===== config.mk =====
export PLATFORM = asap7
export DESIGN_NAME = vga_axil_regfile
export DESIGN_NICKNAME = d
export VERILOG_FILES = /design/src/rtl/vga_axil_pkg.sv /design/src/rtl/vga_axil_wr_collector.sv /design/src/rtl/vga_axil_regfile.sv
export SDC_FILE = /design/constraint.sdc
export NUM_CORES = 1
export LEC_CHECK = 0
export ABC_AREA = 0
export BUFFER_PORTS_ARGS = -buffer_cell BUFx4_ASAP7_75t_R
export CAP_MARGIN = 5
export CORE_ASPECT_RATIO = 0.6
export CORE_MARGIN = 1.2
export CORE_UTILIZATION = 40
export CORNER = WC
export DETAILED_ROUTE_END_ITERATION = 8
export GPL_TIMING_DRIVEN = 0
export PLACE_DENSITY_LB_ADDON = 0.15
export SYNTH_ARGS = -nofsm -noshare
export SYNTH_HDL_FRONTEND = slang
export SYNTH_SLANG_ARGS = --single-unit

===== constraint.sdc =====
# times in ps, capacitances in fF
create_clock -name clk -period 4080 [get_ports clk]
set_input_delay 408 -clock clk [delete_from_list [all_inputs] [get_ports clk]]
set_output_delay 408 -clock clk [all_outputs]
set_load 0.5 [all_outputs]

===== src/rtl/vga_axil_pkg.sv =====
// Shared AXI4-Lite types and helpers for the VGA control register file.
package vga_axil_pkg;

   localparam int AXIL_ADDR_MAX = 32;
   localparam int AXIL_DATA_MAX = 64;

   typedef enum logic [1:0] {
      OKAY   = 2'b00,
      SLVERR = 2'b10
   } axil_resp_e;

   typedef enum logic {
      R_IDLE,
      R_RESP
   } axil_rd_state_e;

   typedef logic [AXIL_ADDR_MAX-1:0] axil_addr_t;
   typedef logic [AXIL_DATA_MAX-1:0] axil_data_t;

   // Word index of a byte address; byte-offset bits are dropped.
   function automatic axil_addr_t axil_word_index(input axil_addr_t addr, input int data_width);
      return (data_width == 64) ? (addr >> 3) : (addr >> 2);
   endfunction

endpackage


===== src/rtl/vga_axil_wr_collector.sv =====
// AXI4-Lite write side: one-entry AW and W buffers, commit decode and B response.
// Byte strobes exist only when VGA_AXIL_REGFILE_WSTRB_EN is defined.
module vga_axil_wr_collector
   import vga_axil_pkg::*;
#(
   parameter int                   ADDR_WIDTH = 8,
   parameter int                   DATA_WIDTH = 32,
   parameter int                   REG_COUNT  = 8,
   parameter logic [REG_COUNT-1:0] RO_MASK    = '0
) (
   input  logic                    clk,
   input  logic                    arst,
   input  logic [ADDR_WIDTH-1:0]   awaddr,
   input  logic                    awvalid,
   output logic                    awready,
   input  logic [DATA_WIDTH-1:0]   wdata,
`ifdef VGA_AXIL_REGFILE_WSTRB_EN
   input  logic [DATA_WIDTH/8-1:0] wstrb,
`endif
   input  logic                    wvalid,
   output logic                    wready,
   output axil_resp_e              bresp,
   output logic                    bvalid,
   input  logic                    bready,
   output logic                    wr_en,
   output axil_addr_t              wr_index,
   output logic [DATA_WIDTH-1:0]   wr_data,
   output logic [DATA_WIDTH/8-1:0] wr_be
);

   logic [ADDR_WIDTH-1:0]   aw_addr_q;
   logic [DATA_WIDTH-1:0]   w_data_q;
   logic [DATA_WIDTH/8-1:0] w_strb_q;
   logic [DATA_WIDTH/8-1:0] strb_in;
   logic [ADDR_WIDTH-1:0]   addr_sel;
   logic                    aw_go, w_go, commit, writable;

`ifdef VGA_AXIL_REGFILE_WSTRB_EN
   assign strb_in = wstrb;
`else
   assign strb_in = '1;
`endif

   assign aw_go = awvalid & awready;
   assign w_go  = wvalid & wready;

   // A handshake on the commit edge is forwarded straight into the commit, so
   // bvalid rises one cycle after the later of the two handshakes.
   assign commit   = (aw_go | ~awready) & (w_go | ~wready) & ~bvalid;
   assign addr_sel = awready ? awaddr  : aw_addr_q;
   assign wr_data  = wready  ? wdata   : w_data_q;
   assign wr_be    = wready  ? strb_in : w_strb_q;
   assign wr_index = axil_word_index(axil_addr_t'(addr_sel), DATA_WIDTH);
   assign wr_en    = commit & writable;

   always_comb begin
      // NOTE: default before the loop so no path leaves writable unassigned (no latch).
      writable = 1'b0;
      for (int i = 0; i < REG_COUNT; i++) begin
         if (wr_index == axil_addr_t'(i) && !RO_MASK[i]) writable = 1'b1;
      end
   end

   // NOTE: state updates use <= so every flop samples pre-edge values.
   always_ff @(posedge clk or posedge arst) begin
      if (arst) begin
         awready   <= 1'b1;
         wready    <= 1'b1;
         bvalid    <= 1'b0;
         bresp     <= OKAY;
         aw_addr_q <= '0;
         w_data_q  <= '0;
         w_strb_q  <= '0;
      end else begin
         if (aw_go) begin
            aw_addr_q <= awaddr;
            awready   <= 1'b0;
         end
         if (w_go) begin
            w_data_q <= wdata;
            w_strb_q <= strb_in;
            wready   <= 1'b0;
         end
         if (commit) begin
            bvalid <= 1'b1;
            bresp  <= writable ? OKAY : SLVERR;
         end else if (bvalid && bready) begin
            bvalid  <= 1'b0;
            awready <= 1'b1;
            wready  <= 1'b1;
         end
      end
   end

endmodule


===== src/rtl/vga_axil_regfile.sv =====
// Parametrised AXI4-Lite register file feeding the VGA timing/control logic.
// Define VGA_AXIL_REGFILE_WSTRB_EN to add the wstrb port and byte-masked writes.
module vga_axil_regfile
   import vga_axil_pkg::*;
#(
   parameter int                              ADDR_WIDTH  = 8,
   parameter int                              DATA_WIDTH  = 32,
   parameter int                              REG_COUNT   = 8,
   parameter logic [REG_COUNT-1:0]            RO_MASK     = '0,
   parameter logic [REG_COUNT*DATA_WIDTH-1:0] RESET_VALUE = '0
) (
   input  logic                              clk,
   input  logic                              arst,
   input  logic [ADDR_WIDTH-1:0]             awaddr,
   input  logic                              awvalid,
   output logic                              awready,
   input  logic [DATA_WIDTH-1:0]             wdata,
`ifdef VGA_AXIL_REGFILE_WSTRB_EN
   input  logic [DATA_WIDTH/8-1:0]           wstrb,
`endif
   input  logic                              wvalid,
   output logic                              wready,
   output axil_resp_e                        bresp,
   output logic                              bvalid,
   input  logic                              bready,
   input  logic [ADDR_WIDTH-1:0]             araddr,
   input  logic                              arvalid,
   output logic                              arready,
   output logic [DATA_WIDTH-1:0]             rdata,
   output axil_resp_e                        rresp,
   output logic                              rvalid,
   input  logic                              rready,
   input  logic [REG_COUNT*DATA_WIDTH-1:0]   status_i,
   output logic [REG_COUNT*DATA_WIDTH-1:0]   reg_o
);

   if (!(DATA_WIDTH == 32 || DATA_WIDTH == 64)) begin : g_bad_width
      $error("vga_axil_regfile: DATA_WIDTH must be 32 or 64");
   end
   if (REG_COUNT < 1 || REG_COUNT > 2 ** (ADDR_WIDTH - $clog2(DATA_WIDTH / 8))) begin : g_bad_count
      $error("vga_axil_regfile: REG_COUNT out of range for ADDR_WIDTH");
   end

   logic                    wr_en;
   axil_addr_t              wr_index;
   logic [DATA_WIDTH-1:0]   wr_data;
   logic [DATA_WIDTH/8-1:0] wr_be;
   axil_addr_t              rd_index;
   logic [DATA_WIDTH-1:0]   rd_word;
   logic                    rd_hit;
   axil_rd_state_e          rd_state;
   logic                    status_unused;

   // Status slices behind RW registers are intentionally ignored.
   assign status_unused = ^status_i;

   vga_axil_wr_collector #(
      .ADDR_WIDTH(ADDR_WIDTH),
      .DATA_WIDTH(DATA_WIDTH),
      .REG_COUNT (REG_COUNT),
      .RO_MASK   (RO_MASK)
   ) u_wr (
      .clk     (clk),
      .arst    (arst),
      .awaddr  (awaddr),
      .awvalid (awvalid),
      .awready (awready),
      .wdata   (wdata),
`ifdef VGA_AXIL_REGFILE_WSTRB_EN
      .wstrb   (wstrb),
`endif
      .wvalid  (wvalid),
      .wready  (wready),
      .bresp   (bresp),
      .bvalid  (bvalid),
      .bready  (bready),
      .wr_en   (wr_en),
      .wr_index(wr_index),
      .wr_data (wr_data),
      .wr_be   (wr_be)
   );

   for (genvar i = 0; i < REG_COUNT; i++) begin : g_reg
      if (RO_MASK[i]) begin : g_ro
         assign reg_o[i*DATA_WIDTH +: DATA_WIDTH] = status_i[i*DATA_WIDTH +: DATA_WIDTH];
      end else begin : g_rw
         logic [DATA_WIDTH-1:0] q;
         // NOTE: these are control flops with defined power-up values, so each one is reset.
         always_ff @(posedge clk or posedge arst) begin
            if (arst) begin
               q <= RESET_VALUE[i*DATA_WIDTH +: DATA_WIDTH];
            end else if (wr_en && wr_index == axil_addr_t'(i)) begin
               for (int b = 0; b < DATA_WIDTH / 8; b++) begin
                  if (wr_be[b]) q[b*8 +: 8] <= wr_data[b*8 +: 8];
               end
            end
         end
         assign reg_o[i*DATA_WIDTH +: DATA_WIDTH] = q;
      end
   end

   assign rd_index = axil_word_index(axil_addr_t'(araddr), DATA_WIDTH);

   always_comb begin
      rd_word = '0;
      rd_hit  = 1'b0;
      for (int i = 0; i < REG_COUNT; i++) begin
         if (rd_index == axil_addr_t'(i)) begin
            rd_word = reg_o[i*DATA_WIDTH +: DATA_WIDTH];
            rd_hit  = 1'b1;
         end
      end
   end

   // Registers sample pre-edge contents, so a read racing a commit returns the old value.
   always_ff @(posedge clk or posedge arst) begin
      if (arst) begin
         rd_state <= R_IDLE;
         arready  <= 1'b1;
         rvalid   <= 1'b0;
         rdata    <= '0;
         rresp    <= OKAY;
      end else begin
         case (rd_state)
            R_IDLE: if (arvalid) begin
               rd_state <= R_RESP;
               arready  <= 1'b0;
               rvalid   <= 1'b1;
               rdata    <= rd_word;
               rresp    <= rd_hit ? OKAY : SLVERR;
            end
            R_RESP: if (rready) begin
               rd_state <= R_IDLE;
               arready  <= 1'b1;
               rvalid   <= 1'b0;
            end
            default: rd_state <= R_IDLE;
         endcase
      end
   end

endmodule


Word level (Yosys, flattened, before mapping)
Cells that the tools add are included.

ROM bits: 0. Output and inout bits: 297. Latch bits: 0. Register bits after elaboration: 339. Word-level logic and storage cells: 163. Bits in writable memories: 0. Memories: 0. Input bits: 311.

Divide/modulo/power cells: 0. Eq/ne operators: 16. $mul: 0. Bitwise gates (word level): 11. $lt $le $gt $ge: 0. $add $sub $neg: 0. Shift-type cells: 0. Reductions and logical operators: 46. Muxes and demuxes: 46.

Operators by type and width (number): $mux W32 (9); $reduce_and A2 Y1 (34); $logic_not A32 Y1 (2); $eq A6 B3 Y1 const B (8); $mux W1 (30); $eq A6 B2 Y1 const B (4); $eq A6 B1 Y1 const B (2); $logic_and A1 B1 Y1 (9); $mux W8 (1); $pmux W1 S2 (3); $and A1 B1 Y1 (5); $mux W2 (2); $mux W4 (1); $ne A2 B2 Y1 const B (2); $not A1 Y1 (4); $or A1 B1 Y1 (2); $reduce_bool A2 Y1 (1).

Longest topological paths before layout
Word-level depth: 13. Mapped depth: 8. Mapped depth without buffers: 5.

Modules after synthesis
A second synthesis with hierarchy kept.

Cell total of the unflattened synthesis: 1846. Area total of the unflattened synthesis: 257.133 µm².

By module, submodules not included: vga_axil_regfile (times used 1, cells an instance 1541, area each 219.254 µm²); vga_axil_wr_collector (times used 1, cells an instance 305, area each 37.879 µm²).

Worst setup path before layout
No wires, ideal clock.

Path type: input -> register. Start: input port araddr[6]. End: register rdata[26]. Data required time: 4040.7 ps. Arrival: 714.2 ps. Setup slack: 3326.4 ps. Path buffers: 2. Library setup time: 39.3 ps. Stages on the path: 7. Path through: OR2x2 BUFx3 OR4x1 BUFx6f OA22x2 OA211x2 AOI22x1.

Word-level cells in the longest chain between the ends: 9.

Ends and longest elaborated chain: from (decl) (RTL line vga_axil_regfile.sv:26) `input logic [ADDR_WIDTH-1:0] araddr,`; $logic_not A32 Y1 (RTL line vga_axil_regfile.sv:108) `if (rd_index == axil_addr_t'(i)) begin`; $mux W32 (7 in series) (RTL line vga_axil_regfile.sv:108); $mux W32 (*) (RTL line vga_axil_regfile.sv:108); to (signal assigned) (RTL line vga_axil_regfile.sv:129) `rdata <= rd_word;`; to (decl) (RTL line vga_axil_regfile.sv:29) `output logic [DATA_WIDTH-1:0] rdata,`.

Every way passes the cells marked *; elsewhere a longest branch is shown, timed or not. A chain may end at the register's enable or synchronous reset.

Worst setup path in the final report
Start: register u_wr.awready. End: output port awready.

RTL lines: from (decl) (RTL line vga_axil_wr_collector.sv:15) `output logic awready,`; from (signal assigned) (RTL line vga_axil_wr_collector.sv:67) `awready <= 1'b1;`; from (signal assigned) (RTL line vga_axil_wr_collector.sv:77) `awready <= 1'b0;`; from (signal assigned) (RTL line vga_axil_wr_collector.sv:89) `awready <= 1'b1;`; to (decl) (RTL line vga_axil_regfile.sv:16) `output logic awready,`.

No word-level cell between the ends.

==> results.toml <==
[timing]
final_hold_viol_count = 0
fin_crit_sh_pct = 19.1
fmax_mhz = 1280
setup_viol = 0
period_needed_ps = 780
slew_headroom_pct = 47.2
worst_slack_ps = 3300
finClkSkew_ps = 12.8
tightest_slew_ps = 169
finalMaxSlewViolations = 0
tns_ps = 0
grt_setup_unrepaired = "false"

[yosys]
synth.top_cells.by_area = "DFFASRHQNx1, OA21x2, NAND2x1, INVx1, OR3x1"
avgSynthCellArea_um2 = 0.146
yosys.area.top_type = "DFFASRHQNx1"
synth.cell_area_um2 = 246
synth_top_area_share_pct = 51.7
yosys_warnings = 1
synth.distinct_cells = 37
synth-seq-cells = 335
synthCells = 1682
synth_seq_area_share_pct = 51.7

[final_layout]
fin_nets = 2704
post-route-util_pct = 51.6
final_cell_mix = "BUFx4, DFFASRHQNx1, TIEHIx1, INVx1, OA21x2"
layout_commonest_cell = "BUFx4"
n_antenna_cell = 0
n_fill_cell = 3258
syn2layout_area_growth_pct = 26.8
drive_above_1_share_pct = 35.3

[routing]
vias = 20900
routed-wl-m4_mm = 1.50
first_iter_violations = 602
wl_m2_mm = 3.16
wl_per_cell_um = 3.55
drc = 0
antenna_left = 0
drt-vias-per-instance = 8.12
first_pass_iters = 4
m3_wirelength_mm = 4.17
wl_mm = 9.17

[die]
start_util_pct = 40.7
ioPinCount = 608
dieArea_um2 = 742
fp-row-count = 70
coreArea_um2 = 603
die_w_um = 34.4
die_h_um = 21.6

[placed_design]
dpl.hpwl_mm = 6.64
post-place-ws_ps = 3189
portBuffers = 345
gp_congestion = 0.607

[clocking]
postCtsHoldBufs = 0
cts_max_path_buffers = 3
cts.clk_slew.worst_paths_ps = 25
cts_max_level = 1
numCtsBuffers = 19
cts_tree = "done"
postCtsSetupRepairBufs = 0
clockRootBuffer = "BUFx8"
cts.sinks = 335
cts_resized = 0
clkLatencyLatePin_ps = 131

[global_route]
grt_max_degree = 41
grt_pass1_vias = 17700
grt-ovfl-total = 0
grt_usage_pct = 14.3
grt_pass1_wl_mm = 12.4

[pwr]
pwr-share-comb_pct = 41.4
p_total_uw = 342
powerDensity_nw_per_um2 = 1100
clkPwrFrac_pct = 16.5
switching_share_pct = 33.3
seqPwrFrac_pct = 42.0
ir_drop_v = 0.000381
leakagePower_uw = 3.65
switchingPower_uw = 114
p_int_uw = 225

[setup_path]
cp_cell_sequence = "BUFx6f > INVx2 > BUFx4"
crit_type = "register to primary output"
critical_path_required_ps = 3672
slowest_stage = "DFFASRHQNx1"
crit_path_max_incr_delay_ps = 123
end_kind = "primary output"
critPathMaxFanout = 10
worst_ep_arrival_time_ps = 372
crit_path_start_kind = "register"

[worst_hold_path]
min_path_type = "register to register"

[outcome]
outcome = "finished clean"

[job]
maxCapViolCount = 0
cell type report:
cell class	count	area [um^2]	area share, %
Tie cell	337	14.7	4.73
Buffer	111	9.70	3.11
Clock buffer	30	7.42	2.38
Inverter	305	13.4	4.30
Timing Repair Buffer	355	38.4	12.3
Clock inverter	2	0.160	0.0515
Tap cell	176	5.13	1.65
Multi-Input combinational cell	929	95.4	30.7
Sequential cell	335	127	40.8
cells in the mapped netlist:
cell,n
BUFx12f,3
INVx1,304
TIEHIx1,1
DFFASRHQNx1,335
OAI21x1,33
AOI22x1,17
OR2x2,8
OR3x1,80
NOR2x1,67
OA222x2,22
AO21x2,2
OA221x2,1
AND3x4,1
OA21x2,270
BUFx6f,8
OAI22x1,42
OA211x2,4
AO21x1,70
TIELOx1,1
OA22x2,35
BUFx3,19
OR4x1,17
BUFx2,77
OR5x1,5
AO32x1,1
INVx2,1
AND5x1,1
NOR3x2,1
NOR3x1,1
AND3x1,12
AND4x1,9
AND2x2,3
AO221x1,1
BUFx4f,4
AO211x2,2
AOI21x1,8
NAND2x1,216
per-layer routing:
| layer | vias up | GRT usage, % | part of all wire, % |
|---|---|---|---|
| M4 | 333 | 6.13 | 16 |
| M2 | 11800 | 33.9 | 34 |
| M5 | 20 | 2.42 | 3.2 |
| M7 | - | 0 | 0 |
| M6 | 2 | 0.446 | 0.40 |
| M1 | 6566 | - | - |
| M3 | 2205 | 27.7 | 45 |
state kept, by name, summed over array words and instances (netlist names), 6 cells and up:
register and flops:
u_wr.aw_addr_q 6, g.g_rw.q 256, u_wr.w_data_q 32, rdata 32
path summary, 6_finish.rpt:
| check | depth (start not counted) | end | slack, ps | from |
|---|---|---|---|---|
| max in group asynchronous | 6 | rdata[7]$_DFFE_PP0P_ | 3479 | arst |
| min in group asynchronous | 2 | rdata[20]$_DFFE_PP0P_ | 318 | arst |
| setup reg to reg | 7 | g_reg[5].g_rw.q[15]$_DFFE_PP0P_ | 3527 | u_wr.awready$_DFF_PP1_ |
| hold reg to reg | 1 | u_wr.w_strb_q[0]$_DFFE_PP0P_ | 80 | u_wr.w_strb_q[0]$_DFFE_PP0P_ |
| setup / recovery | 3 | awready | 3300 | u_wr.awready$_DFF_PP1_ |
| hold / removal | 1 | u_wr.w_strb_q[0]$_DFFE_PP0P_ | 80 | u_wr.w_strb_q[0]$_DFFE_PP0P_ |
power by group through the flow:
stage	sequential [uW]	combinational [uW]	clock, uW
after global routing	146	148	58.5
after global placement	148	140	0
after detailed placement	145	141	0
after floorplan	143	80.8	0
final	144	142	56.6
after CTS	144	142	56.4
stage by stage:
stage / area (um^2) / hold slack, ps / instances
6_report: 311 / 80.4 / 2580
5_1_grt: 311 / 84.0 / 2580
4_1_cts: 311 / 80.4 / 2580
3_5_place_dp: 304 / 79.7 / 2548
3_3_place_gp: 301 / 78.7 / 2538
2_1_floorplan: 260 / 76.2 / 2017
critical path: cells and delay by family (launching register included):
kind,cells,cell delay (ps)
buf+inv,3,118
flops,1,123
logic make-up after synthesis:
family | count (synthesis) | synth area share, %
flip-flops | 335 | 51.7
AO/OA/AOI/OAI | 508 | 23.5
buffers and inverters | 416 | 9.39
AND/OR/NAND/NOR | 421 | 15.4
other | 2 | 0.0356
No activity file was read; power rests on OpenSTA's default activity.
